--- src/rtl/lcd_stream_ctrl.sv ---
// HD44780-class character LCD controller: self-run power-up init, byte FIFO,
// cursor tracking with automatic line-change commands, timer-paced bus writes.
module lcd_stream_ctrl #(
   parameter int FIFO_DEPTH   = 16,
   parameter int COLS         = 16,
   parameter int EN_CYCLES    = 25,
   parameter int CMD_CYCLES   = 2500,
   parameter int CLR_CYCLES   = 100000,
   parameter int PWRUP_CYCLES = 1000000
) (
   input  logic       clk,
   input  logic       reset,
   input  logic       wr_en,
   input  logic [8:0] wr_data,
   output logic       full,
   output logic       busy,
   output logic       ovf,
   output logic [7:0] LCD,
   output logic       lcdRS,
   output logic       lcdRW,
   output logic       lcdEn,
   output logic [2:0] dbgState
);

   localparam int AW    = $clog2(FIFO_DEPTH);
   localparam int CW    = $clog2(COLS);
   localparam int MAX_A = (PWRUP_CYCLES > CLR_CYCLES) ? PWRUP_CYCLES : CLR_CYCLES;
   localparam int MAX_B = (CMD_CYCLES > EN_CYCLES) ? CMD_CYCLES : EN_CYCLES;
   localparam int MAX_T = (MAX_A > MAX_B) ? MAX_A : MAX_B;
   localparam int TW    = $clog2(MAX_T + 1);

   localparam logic [AW:0]   FULL_CNT  = (AW+1)'(FIFO_DEPTH);
   localparam logic [AW:0]   CNT_ONE   = (AW+1)'(1);
   localparam logic [AW-1:0] PTR_ONE   = AW'(1);
   localparam logic [CW-1:0] COL_LAST  = CW'(COLS - 1);
   localparam logic [CW-1:0] COL_ONE   = CW'(1);
   localparam logic [TW-1:0] TMR_ONE   = TW'(1);
   localparam logic [TW-1:0] PWR_LAST  = TW'(PWRUP_CYCLES - 1);
   localparam logic [TW-1:0] EN_LAST   = TW'(EN_CYCLES - 1);
   localparam logic [TW-1:0] CMD_LAST  = TW'(CMD_CYCLES - 1);
   localparam logic [TW-1:0] CLR_LAST  = TW'(CLR_CYCLES - 1);
   localparam logic [5:0]    COL_LAST6 = 6'(COLS - 1);

   typedef enum logic [2:0] {
      PWRUP = 3'd0,
      SETUP = 3'd1,
      PULSE = 3'd2,
      WAIT  = 3'd3,
      WRAP  = 3'd4,
      IDLE  = 3'd5
   } state_t;

   state_t        state, stateNext;
   logic [TW-1:0] timer, timerNext;
   logic          initMode, initNext;
   logic [2:0]    initIdx, idxNext;
   logic [CW-1:0] col, colNext;
   logic          line, lineNext;
   logic          loadBus;
   logic [8:0]    busNext;
   logic          wrapHit;

   // FIFO
   logic [8:0]    mem [FIFO_DEPTH];
   logic [AW-1:0] wrPtr, rdPtr;
   logic [AW:0]   count, countNext;
   logic          pushOk, popOk;

   // Write port: a push is taken on any cycle wr_en=1 while full=0; a push
   // seen while full=1 is discarded and latches ovf. There is no back-pressure.
   assign pushOk = wr_en && !full;
   assign popOk  = (state == IDLE) && (count != '0);

   always_comb begin
      countNext = count;
      unique case ({pushOk, popOk})
         2'b10:   countNext = count + CNT_ONE;
         2'b01:   countNext = count - CNT_ONE;
         default: countNext = count;
      endcase
   end

   function automatic logic [7:0] initByte(input logic [2:0] idx);
      unique case (idx)
         3'd0, 3'd1, 3'd2: initByte = 8'h38;
         3'd3:             initByte = 8'h0C;
         3'd4:             initByte = 8'h01;
         default:          initByte = 8'h06;
      endcase
   endfunction

   // Clear/home commands need the long settle time; characters never do.
   logic          isClr;
   logic [TW-1:0] waitLast;
   logic [5:0]    tgtCol;
   logic [CW-1:0] colSat;

   assign isClr    = !lcdRS && ((LCD == 8'h01) || (LCD == 8'h02));
   assign waitLast = isClr ? CLR_LAST : CMD_LAST;
   assign tgtCol   = LCD[5:0];
   assign colSat   = (tgtCol >= COL_LAST6) ? COL_LAST : CW'(tgtCol);

   always_comb begin
      stateNext = state;
      timerNext = timer + TMR_ONE;
      initNext  = initMode;
      idxNext   = initIdx;
      colNext   = col;
      lineNext  = line;
      loadBus   = 1'b0;
      busNext   = {lcdRS, LCD};
      wrapHit   = 1'b0;
      unique case (state)
         PWRUP: begin
            if (timer == PWR_LAST) begin
               stateNext = SETUP;
               timerNext = '0;
               initNext  = 1'b1;
               idxNext   = 3'd0;
               loadBus   = 1'b1;
               busNext   = {1'b0, initByte(3'd0)};
            end
         end
         SETUP: begin
            stateNext = PULSE;
            timerNext = '0;
         end
         PULSE: begin
            if (timer == EN_LAST) begin
               stateNext = WAIT;
               timerNext = '0;
            end
         end
         WAIT: begin
            if (timer == waitLast) begin
               timerNext = '0;
               if (lcdRS) begin
                  if (col == COL_LAST) begin
                     colNext  = '0;
                     lineNext = ~line;
                     wrapHit  = 1'b1;
                  end else begin
                     colNext = col + COL_ONE;
                  end
               end else if (isClr) begin
                  colNext  = '0;
                  lineNext = 1'b0;
               end else if (LCD[7]) begin
                  lineNext = LCD[6];
                  colNext  = colSat;
               end
               if (initMode) begin
                  if (initIdx == 3'd5) begin
                     initNext  = 1'b0;
                     stateNext = IDLE;
                  end else begin
                     idxNext   = initIdx + 3'd1;
                     stateNext = SETUP;
                     loadBus   = 1'b1;
                     busNext   = {1'b0, initByte(initIdx + 3'd1)};
                  end
               end else if (wrapHit) begin
                  stateNext = WRAP;
               end else begin
                  stateNext = IDLE;
               end
            end
         end
         WRAP: begin
            // line already holds the new line, so it picks the DDRAM row.
            stateNext = SETUP;
            timerNext = '0;
            loadBus   = 1'b1;
            busNext   = {1'b0, (line ? 8'hC0 : 8'h80)};
         end
         IDLE: begin
            timerNext = '0;
            if (count != '0) begin
               stateNext = SETUP;
               loadBus   = 1'b1;
               busNext   = mem[rdPtr];
            end
         end
         default: begin
            stateNext = PWRUP;
            timerNext = '0;
         end
      endcase
   end

   always_ff @(posedge clk or negedge reset) begin
      if (!reset) begin
         state    <= PWRUP;
         timer    <= '0;
         initMode <= 1'b0;
         initIdx  <= 3'd0;
         col      <= '0;
         line     <= 1'b0;
         LCD      <= 8'h00;
         lcdRS    <= 1'b0;
         lcdEn    <= 1'b0;
         busy     <= 1'b1;
         full     <= 1'b0;
         ovf      <= 1'b0;
         count    <= '0;
         wrPtr    <= '0;
         rdPtr    <= '0;
      end else begin
         state    <= stateNext;
         timer    <= timerNext;
         initMode <= initNext;
         initIdx  <= idxNext;
         col      <= colNext;
         line     <= lineNext;
         if (loadBus) begin
            lcdRS <= busNext[8];
            LCD   <= busNext[7:0];
         end
         lcdEn <= (stateNext == PULSE);
         busy  <= !((stateNext == IDLE) && (countNext == '0));
         full  <= (countNext == FULL_CNT);
         ovf   <= ovf | (wr_en & full);
         count <= countNext;
         if (pushOk) wrPtr <= wrPtr + PTR_ONE;
         if (popOk)  rdPtr <= rdPtr + PTR_ONE;
      end
   end

   always_ff @(posedge clk) begin
      if (pushOk) mem[wrPtr] <= wr_data;
   end

   assign lcdRW    = 1'b0;
   assign dbgState = state;

endmodule

--- config.mk ---
export PLATFORM = asap7
export DESIGN_NAME = lcd_stream_ctrl
export DESIGN_NICKNAME = d
export VERILOG_FILES = /design/src/rtl/lcd_stream_ctrl.sv
export SDC_FILE = /design/constraint.sdc
export NUM_CORES = 1
export LEC_CHECK = 0
export ABC_CLOCK_PERIOD_IN_PS = 670
export BUFFER_PORTS_ARGS = -buffer_cell BUFx2_ASAP7_75t_R
export CAP_MARGIN = 10
export CORE_UTILIZATION = 64
export CORNER = BC
export CTS_CLUSTER_SIZE = 28
export DETAILED_ROUTE_END_ITERATION = 8
export GPL_TIMING_DRIVEN = 0
export PLACE_DENSITY = 0.91
export SYNTH_ARGS = -nofsm -noshare
export SYNTH_HDL_FRONTEND = slang
export SYNTH_SLANG_ARGS = --single-unit
--- constraint.sdc ---
# times in ps, capacitances in fF
create_clock -name clk -period 670 [get_ports clk]
set_input_delay 134 -clock clk [delete_from_list [all_inputs] [get_ports clk]]
set_output_delay 134 -clock clk [all_outputs]
set_load 2 [all_outputs]
==> results of run 1 <==
[logic make-up (layout without fill, tap and decap cells)]
kind of cell / Yosys count / after routing
xor+xnor: 18 / 18
buf+inv: 208 / 277
other cells: 2 / 59
flops: 202 / 202
fa+ha+maj: 2 / 2
compound gates: 299 / 299
simple gates: 411 / 411
[layer usage]
metal,vias to the layer above,wire length (µm),track usage (%)
M1,4025,-,-
M2,5801,1020,30.8
M3,884,1570,26.1
M4,67,519,3.08
M5,0,58,1.87
M6,0,0,0
M7,-,0,0
[critical path, cell delays in order (launching register included)]
cell and delay [ps]:
DFFASRHQNx1 48, BUFx2 28, INVx1 28, BUFx2 23
[Yosys cell counts, drive strengths merged]
library cell	instances
DFFHQN	144
NAND2	144
INV	117
AO21	107
BUF	91
OA21	77
OA211	76
NOR2	70
OR3	60
DFFASRHQN	58
AND3	40
AND4	34
AND2	23
OAI21	15
OR2	14
OR4	12
XNOR2	10
XOR2	8
AO32	7
AND5	6
AO33	5
AOI21	5
OR5	5
AOI211	3
FA	2
NOR3	2
AO22	1
AO31	1
AOI22	1
NAND3	1
OA31	1
TIEHI	1
TIELO	1
[registers in the layout, indices dropped and copies added, names as in the netlist, 3 cells and up]
signal    count
LCD           8
col           4
count         5
dbgState      3
initIdx       3
mem         144
rdPtr         4
timer        20
wrPtr         4
[path summary, 6_finish.rpt]
check                           cells past startpoint                   to                 from  slack, ps
worst max-delay path                                3                lcdRS    lcdRS$_DFFE_PN0P_        339
min in group asynchronous                           1  timer[16]$_DFF_PN0_                reset        103
worst min register to register                      2  mem[3][5]$_DFFE_PP_  mem[3][5]$_DFFE_PP_         45
max in group asynchronous                           1       busy$_DFF_PN1_                reset        498
worst min-delay path                                2  mem[3][5]$_DFFE_PP_  mem[3][5]$_DFFE_PP_         45
worst max register to register                     11       busy$_DFF_PN1_   count[2]$_DFF_PN0_        339
[through the flow]
stage	power (µW)	util (%)	cell area, µm²
after floorplan	1450	-	150
after global placement	1520	69.2	155
after detailed placement	1530	69.2	155
after CTS	1900	71.9	161
after global routing	1960	71.9	161
final	1910	71.9	161
[power by group through the flow]
stage | clock, µW | combinational [µW] | sequential [µW]
floorplan | 0 | 593 | 861
global placement | 0 | 647 | 870
detailed placement | 0 | 656 | 873
CTS | 380 | 661 | 861
global route | 395 | 692 | 870
finish | 381 | 667 | 861
[area by class of cell]
cell class	instances	area, µm²	area share (%)
tie	59	2.58	1.60
clock buffer	40	5.90	3.66
buffer	91	6.71	4.16
multi-input combinational	730	71.8	44.5
tap	110	3.21	1.99
inverter	117	5.13	3.18
sequential	202	64.0	39.6
clock inverter	2	0.131	0.0813
timing repair buffer	27	1.97	1.22
==> results by group, run 1 <==
Status
  – Outcome: complete, no violations

Global route
  – Largest net degree at the start of global routing: approximately 60
  – Vias in the first global route: 9678
  – Total track usage: roughly 13%
  – Grt ovf: 0
  – First-pass GRT wire length: 4.96 mm

Clock network
  – Root Buffer: BUFx4
  – Clock Sinks: 202
  – Postcts setup bufs: 0
  – CTS Buf Count: 23
  – H-tree levels: 1
  – CTS resizes: 0
  – Number of hold buffers added after CTS: 0
  – Worst-path clk slew: around 12 ps
  – CTS tree: done
  – Clk buf depth: 3
  – Later-pin clock latency in the skew report: roughly 70 ps

Timing
  – Fin Hold WS: ~45 ps
  – Final hold vios: 0
  – Final Max Slew Viols: 0
  – Setup TNS: 0 ps
  – Fmax: about 3000 MHz
  – Fin crit period: about 330 ps
  – Final setup viols: 0
  – Final worst-path cycle share: around half
  – Slew @ Worst Pin: 191 ps
  – Setup slack after layout: 339 ps
  – Slew margin rel.: approximately two fifths
  – Clock skew: about 5.2 ps
  – RSZ-0062 raised after global routing: no

Route
  – DR iter-0 viols: ~250
  – Total wire length: around 3.2 mm
  – Routed Antenna Nets: 0
  – DRC viols: 0
  – DR vias: ~11000
  – 1st-pass router iterations: 4
  – WL/cell: approximately 2.3 µm
  – Via/cell ratio: a little under 8

Power and ir drop
  – P_int: approximately 1300 µW
  – VDD IR max: between 3 and 4 mV
  – Clock power frac: roughly 20%
  – Total power per unit cell area: around 12000 mW/mm²
  – Switching power: between 500 and 600 µW
  – Sequential power share: 45.1%
  – Comb pwr share: between 30% and 40%
  – Static leakage: roughly 0.097 µW
  – Sw Share: between 30 and 40%

Synthesis
  – Synth Register Bits: 202
  – Ys Warns: 1
  – XOR/XNOR Fraction of Synth Area: 1.95%
  – Post-Syn Area: approximately 150 µm²
  – Area leader, netlist: DFFHQNx1
  – Post-Syn Area per Cell: about 0.13 µm²
  – Compound-Gate Fraction of Synth Area: roughly a fifth
  – Simple-Gate Fraction of Synth Area: approximately a quarter
  – Post-synthesis sequential area ratio: roughly 43%
  – Area share of fa/ha/maj cells after synthesis: less than 1%
  – Main area contributors after synthesis: DFFHQNx1 (28%), DFFASRHQNx1 (15%), NAND2x1 (8.5%)
  – Largest family of logic cells by synthesized area: simple AND/OR/NAND/NOR gates
  – Distinct cells, synth: 38
  – Cells after Synth: roughly 1100
  – Top-area cell type share of the netlist area: approximately 28%

Placed design
  – Placed insts: 1336
  – Routability cong.: approximately 0.6
  – HPWL Detailed: ~2.3 mm
  – Buffers on Ports: 27
  – Pre-CTS setup slack: 308 ps

Worst setup path
  – CP endpoint kind: output pin
  – Crit-path max FO: 10
  – Worst path arrival time: around 200 ps
  – CP required: ~540 ps
  – CP Launch Type: flip-flop
  – CP Class: reg -> out

Layout
  – Final Non-Filler Cells: 1378
  – Area grow syn2layout: 9.28%
  – Fill count: around 1100
  – Share of post-route cells with drive strength above 1: a little under a third
  – Final-stage net count: roughly 1300
  – Most frequent cells in the layout: NAND2x1 (144), DFFHQNx1 (144), BUFx2 (118)
  – ANT cells: 0

Floorplan
  – Full die area: just under 300 µm²
  – Core area: 225 µm²
  – Die height: 17.2 µm
  – I/O pin count: 29
  – Initial Utilization: roughly two thirds
  – Die Span X: ~17 µm
  – Cell Rows: 55

Worst hold path
  – HP Class: reg -> reg

Flow run
  – Max_cap viols: 0
No activity file was read; power rests on OpenSTA's default activity.
==> run 2, diff against run 1 <==
==> config.mk (replaced) <==
export PLATFORM = asap7
export DESIGN_NAME = lcd_stream_ctrl
export DESIGN_NICKNAME = d
export VERILOG_FILES = /design/src/rtl/lcd_stream_ctrl.sv
export SDC_FILE = /design/constraint.sdc
export NUM_CORES = 1
export LEC_CHECK = 0
export ABC_CLOCK_PERIOD_IN_PS = 314
export BUFFER_PORTS_ARGS = -buffer_cell BUFx2_ASAP7_75t_R
export CAP_MARGIN = 10
export CORE_UTILIZATION = 62
export CORNER = BC
export CTS_CLUSTER_SIZE = 28
export DETAILED_ROUTE_END_ITERATION = 8
export GPL_TIMING_DRIVEN = 0
export PLACE_DENSITY = 0.88
export SYNTH_ARGS = -nofsm -noshare
export SYNTH_HDL_FRONTEND = slang
export SYNTH_SLANG_ARGS = --single-unit
==> constraint.sdc (replaced) <==
# times in ps, capacitances in fF
create_clock -name clk -period 314 [get_ports clk]
set_input_delay 62.8 -clock clk [delete_from_list [all_inputs] [get_ports clk]]
set_output_delay 62.8 -clock clk [all_outputs]
set_load 2 [all_outputs]
==> run 2 against run 1 <==
Utilization down 2.1 points. Sequential cell count unchanged. Clock-buffer cell count unchanged. Hold slack got worse by 35 ps. Worst setup slack got worse by 330 ps. Clock power grew 120%. Final area increased by 0.64%. Global-route usage is 0.13 points lower. Register-to-register slack worse by 330 ps. Critical path depth grew 8. Cell count increased by 0.44%. Highest routed layer is now M6.
==> results by group, run 2 (synthesized netlist as in run 1, its figures left out) <==
Power and ir drop
  – Total power per unit cell area: 25400 mW/mm²
  – P_int: about 2900 µW
  – Sequential power share: ~44%
  – Switching power: between 1000 and 1500 µW
  – Static leakage: 0.0983 µW
  – VDD IR max: around 8.5 mV
  – Comb pwr share: a little over a third
  – Sw Share: 30.3%
  – Clock power frac: about a fifth

Timing
  – Setup TNS: 0 ps
  – Clock skew: 4.68 ps
  – Fin Hold WS: approximately 10 ps
  – Fin crit period: 308 ps
  – Final setup viols: 0
  – Final hold vios: 0
  – Slew @ Worst Pin: 216 ps
  – Slew margin rel.: approximately a third
  – Final Max Slew Viols: 0
  – Fmax: 3250 MHz
  – Final worst-path cycle share: a little over nine tenths

Worst setup path
  – CP required: approximately 380 ps
  – Worst path arrival time: between 300 and 400 ps
  – Reg2reg start: count[0]$_DFF_PN0_
  – CP Cell Sequence: AND5x2 > OR4x1 > BUFx6f > NOR2x2 > FAx1 > FAx1 > AND3x1 > AO32x1 > XNOR2x2 > AO21x1 > OR4x1
  – Critical path buffer and inverter count: 1
  – Crit-path leading delay family: simple AND/OR/NAND/NOR gates
  – Worst R2R End: busy$_DFF_PN1_
  – Reg2Reg Depth: 11
  – Crit-path max FO: 7
  – CP endpoint kind: flip-flop
  – Worst R2R Setup Slack: ~6.2 ps
  – Largest stage delay, worst path: approximately 52 ps
  – CP Launch Type: flip-flop
  – CP Class: reg -> reg
  – Crit-path slowest cell: DFFASRHQNx1

Route
  – DR iter-0 viols: a little under 400
  – Via/cell ratio: around 7.8
  – 1st-pass router iterations: 6
  – Total wire length: about 3.2 mm
  – Routed Antenna Nets: 0
  – M3 WL: approximately 1.6 mm
  – DRC viols: 0
  – M2 Wirelength: approximately 1.1 mm
  – WL/cell: about 2.3 µm
  – DR vias: around 11000
  – WL M4: 417 µm

Clock network
  – Worst-path clk slew: around 12 ps
  – Clock Sinks: between 200 and 250
  – CTS Buf Count: 23
  – Number of hold buffers added after CTS: 0
  – CTS tree: done
  – H-tree levels: 1
  – Root Buffer: BUFx4
  – Later-pin clock latency in the skew report: 71 ps
  – Clk buf depth: 3

Layout
  – ANT cells: 0
  – Share of post-route cells with drive strength above 1: 30.4%
  – Biggest register: mem
  – Top flop regs: mem: 144 flops, timer: 20 flops, LCD: 8 flops
  – Fill count: between 1000 and 1500
  – Final-stage net count: 1270
  – Core Util, Final: a little over two thirds
  – Area grow syn2layout: 9.98%
  – Max reg flops: 144
  – Most frequent cells in the layout: NAND2x1 (144), DFFHQNx1 (144), BUFx2 (118)

Global route
  – Total track usage: 12.6%
  – First-pass GRT wire length: between 4 and 5 mm
  – Largest net degree at the start of global routing: between 50 and 60
  – Vias in the first global route: 9754
  – Grt ovf: 0

Floorplan
  – Die height: 17.4 µm
  – Die Span X: between 15 and 20 µm
  – Initial Utilization: approximately 63%
  – Core area: 233 µm²
  – Cell Rows: 56
  – I/O pin count: 29
  – Full die area: 304 µm²

Worst hold path
  – HP Class: in -> reg
  – Hold depth: 2
  – Hold Crit Endpoint: ovf$_DFF_PN0_
  – Worst hold start: wr_en

Placed design
  – Buffers on Ports: 27
  – Routability cong.: just over 0.6
  – HPWL Detailed: ~2.3 mm

Flow run
  – Max_cap viols: 0

Status
  – Outcome: complete, no violations
## run 2: how the worst max path moves through the flow
stage / start / endpoint / slack [ps] / cells after the start
after floorplan: count[2]$_DFF_PN0_ / busy$_DFF_PN1_ / 10 / 11
after global placement: count[2]$_DFF_PN0_ / busy$_DFF_PN1_ / -7 / 11
after detailed placement: count[2]$_DFF_PN0_ / busy$_DFF_PN1_ / -10 / 11
after CTS: count[0]$_DFF_PN0_ / busy$_DFF_PN1_ / 2 / 11
after global routing: count[0]$_DFF_PN0_ / busy$_DFF_PN1_ / -0.4 / 11
final: count[0]$_DFF_PN0_ / busy$_DFF_PN1_ / 6 / 11
## run 2: cell type report
class,instances,area [µm²],share of cell area (%)
Clock inverter,1,0.0729,0.0449
Tie cell,59,2.58,1.59
Timing Repair Buffer,32,2.41,1.48
Inverter,117,5.13,3.16
Buffer,91,6.77,4.16
Sequential cell,202,64.0,39.4
Clock buffer,40,6.27,3.86
Multi-Input combinational cell,730,72.0,44.3
Tap cell,112,3.27,2.01
## run 2: per-layer routing
metal,part of all wire [%],GRT usage [%],vias to the layer above
M7,0,0,-
M4,13,1.94,92
M6,0.16,0,0
M1,-,-,4034
M3,50,26.7,875
M5,3.0,2.70,4
M2,33,29.7,5858
## run 2: through the flow
stage / instance area [µm²] / total power (µW) / instances / worst slack (ps)
2_1_floorplan: 150 / 3100 / 1199 / 9.89
3_3_place_gp: 155 / 3240 / 1338 / -7.00
3_5_place_dp: 155 / 3270 / 1338 / -9.58
4_1_cts: 162 / 4110 / 1382 / 2.27
5_1_grt: 162 / 4230 / 1384 / -0.405
6_report: 162 / 4130 / 1384 / 6.23
## run 2: power groups by stage
stage	clock network, µW	registers, µW	logic (µW)
4_1_cts	851	1830	1430
2_1_floorplan	0	1840	1270
3_5_place_dp	0	1860	1400
6_report	854	1830	1450
3_3_place_gp	0	1860	1380
5_1_grt	883	1850	1500
## run 2: worst reg2reg max path, stage by stage, from the launching register on
cell         delay, ps
DFFASRHQNx1         52
AND5x2              25
OR4x1               30
BUFx6f              17
NOR2x2              13
FAx1                21
FAx1                28
AND3x1              22
AO32x1              19
XNOR2x2             26
AO21x1              20
OR4x1               28
## run 2: repair_timing
action	CTS	global route
setup buffers	3	2
resized for setup	0	2
setup endpoints to repair	2	1
pin swaps	1	2
==> run 3, diff against run 2 <==
--- a/config.mk
+++ b/config.mk
@@ -5,7 +5,7 @@
 export SDC_FILE = /design/constraint.sdc
 export NUM_CORES = 1
 export LEC_CHECK = 0
-export ABC_CLOCK_PERIOD_IN_PS = 314
+export ABC_CLOCK_PERIOD_IN_PS = 320
 export BUFFER_PORTS_ARGS = -buffer_cell BUFx2_ASAP7_75t_R
 export CAP_MARGIN = 10
 export CORE_UTILIZATION = 62
==> constraint.sdc (replaced) <==
# times in ps, capacitances in fF
create_clock -name clk -period 320 [get_ports clk]
set_input_delay 64 -clock clk [delete_from_list [all_inputs] [get_ports clk]]
set_output_delay 64 -clock clk [all_outputs]
set_load 2 [all_outputs]
==> run 3 against run 2 <==
Sequential cell count is the same. Hold slack gained 1.7 ps. Clock power shrank 2%. Via count grew 0.49%. Total power shrank 1.9%. Critical path depth is the same. Cell count is the same. Clock-buffer cell count is the same. Non-clock buffer count is the same. Utilization shrank 0.10 points. Highest routed layer unchanged.
==> results by group, run 3 (synthesized netlist as in run 1, its figures left out) <==
Timing
  – Final hold vios: 0
  – Fmax: between 3000 and 4000 MHz
  – Slew @ Worst Pin: between 200 and 250 ps
  – Final Max Slew Viols: 0
  – Slew margin rel.: between 20% and 30%
  – Fin Hold WS: 12.1 ps
  – Setup TNS: 0 ps
  – Fin crit period: a little over 300 ps
  – Final setup viols: 0
  – Clock skew: roughly 5 ps
  – Final worst-path cycle share: a little over nine tenths
  – RSZ-0062 raised after global routing: no

Clock network
  – H-tree levels: 1
  – Clock Sinks: between 200 and 250
  – Root Buffer: BUFx4
  – CTS tree: done
  – Clk buf depth: 3
  – Worst-path clk slew: roughly 12 ps
  – CTS Buf Count: 23
  – Later-pin clock latency in the skew report: 71 ps
  – CTS resizes: 0

Worst setup path
  – CP endpoint kind: flip-flop
  – Reg2Reg Depth: 11
  – CP Cell Sequence: AND5x1 > OR4x1 > BUFx3 > NOR2x2 > FAx1 > FAx1 > AND3x1 > AO32x1 > XNOR2x2 > AO21x1 > OR4x1
  – CP Launch Type: flip-flop
  – Levels on crit path: 11
  – Largest stage delay, worst path: slightly below 50 ps
  – CP required: about 380 ps
  – Crit-path max FO: 7
  – CP Class: reg -> reg
  – Worst path arrival time: between 300 and 400 ps
  – Crit-path leading delay family: simple AND/OR/NAND/NOR gates
  – Critical path buffer and inverter count: 1
  – Crit-path slowest cell: DFFASRHQNx1

Layout
  – Fill count: about 1100
  – ANT cells: 0
  – Max reg flops: between 100 and 150
  – FF+latch area: about 64 µm²
  – Final Non-Filler Cells: 1384
  – Most frequent cells in the layout: NAND2x1 (144), DFFHQNx1 (144), BUFx2 (118)
  – Area grow syn2layout: 9.82%
  – Final-stage net count: between 1000 and 1500
  – Biggest register: mem
  – Multi-input gate area: around 72 µm²
  – Share of post-route cells with drive strength above 1: a little under a third
  – Top flop regs: mem: 144 flops, timer: 20 flops, LCD: 8 flops

Worst hold path
  – Hold depth: 2
  – HP Class: in -> reg

Route
  – WL/cell: 2.30 µm
  – WL M4: 408 µm
  – Total wire length: 3.19 mm
  – M3 WL: 1.60 mm
  – 1st-pass router iterations: 4
  – DR iter-0 viols: 373
  – DRC viols: 0
  – Via/cell ratio: between 7 and 8
  – DR vias: between 10000 and 15000
  – Routed Antenna Nets: 0
  – M2 Wirelength: between 1 and 1.5 mm

Global route
  – Grt ovf: 0
  – Vias in the first global route: between 9000 and 10000
  – First-pass GRT wire length: 4.93 mm
  – Largest net degree at the start of global routing: 59
  – Total track usage: approximately an eighth

Status
  – Outcome: complete, no violations

Floorplan
  – Core area: about 230 µm²
  – Full die area: approximately 300 µm²
  – I/O pin count: 29
  – Initial Utilization: 63.5%
  – Die height: 17.4 µm
  – Die Span X: ~17 µm
  – Cell Rows: 56

Placed design
  – Placed insts: about 1300
  – Buffers on Ports: 27
  – HPWL Detailed: between 2 and 2.5 mm
  – Routability cong.: between 0.6 and 0.7

Flow run
  – Max_cap viols: 0

Power and ir drop
  – Total power per unit cell area: 25000 mW/mm²
  – VDD IR max: around 8.3 mV
  – Static leakage: roughly 0.098 µW
run 3: metrics by stage:
stage	total power (µW)	util, %	area, µm²	worst slack, ps
CTS	4020	69.6	162	1.76
global placement	3180	66.8	155	-1.00
finish	4060	69.7	162	11.2
detailed placement	3200	66.8	155	-3.58
global route	4150	69.7	162	2.12
floorplan	3040	-	150	15.9
run 3: worst paths after layout:
check                                    start             endpoint  slack, ps
min in group asynchronous                reset   count[0]$_DFF_PN0_         27
setup reg to reg            count[0]$_DFF_PN0_       busy$_DFF_PN1_         11
hold reg to reg            mem[3][0]$_DFFE_PP_  mem[3][0]$_DFFE_PP_         45
setup / recovery            count[0]$_DFF_PN0_       busy$_DFF_PN1_         11
max in group asynchronous                reset       busy$_DFF_PN1_        222
hold / removal                           wr_en        ovf$_DFF_PN0_         12
run 3: cell type report:
cell class / count / share of cell area, %
Buffer: 91 / 4.13
Timing Repair Buffer: 32 / 1.48
Tap cell: 112 / 2.01
Inverter: 117 / 3.16
Sequential cell: 202 / 39.4
Clock buffer: 40 / 3.86
Tie cell: 59 / 1.59
Clock inverter: 1 / 0.0449
Multi-Input combinational cell: 730 / 44.3
run 3: report_power, final:
group,switching (µW),internal [µW]
registers,247,1550
logic,637,788
clock network,343,494
total,1230,2830
run 3: layer usage:
layer	up-vias	GRT usage [%]	share of wire, %
M1	4034	-	-
M6	0	0	0.25
M4	106	1.94	13
M3	866	26.7	50
M5	4	2.70	3.0
M2	5906	29.6	34
M7	-	0	0
run 3: timing repair:
item | in CTS | in global routing
endpoints found under the setup margin | 1 | 1
setup buffers | 1 | 4
hold buffers | 0 | 0
pin swaps | 0 | 2
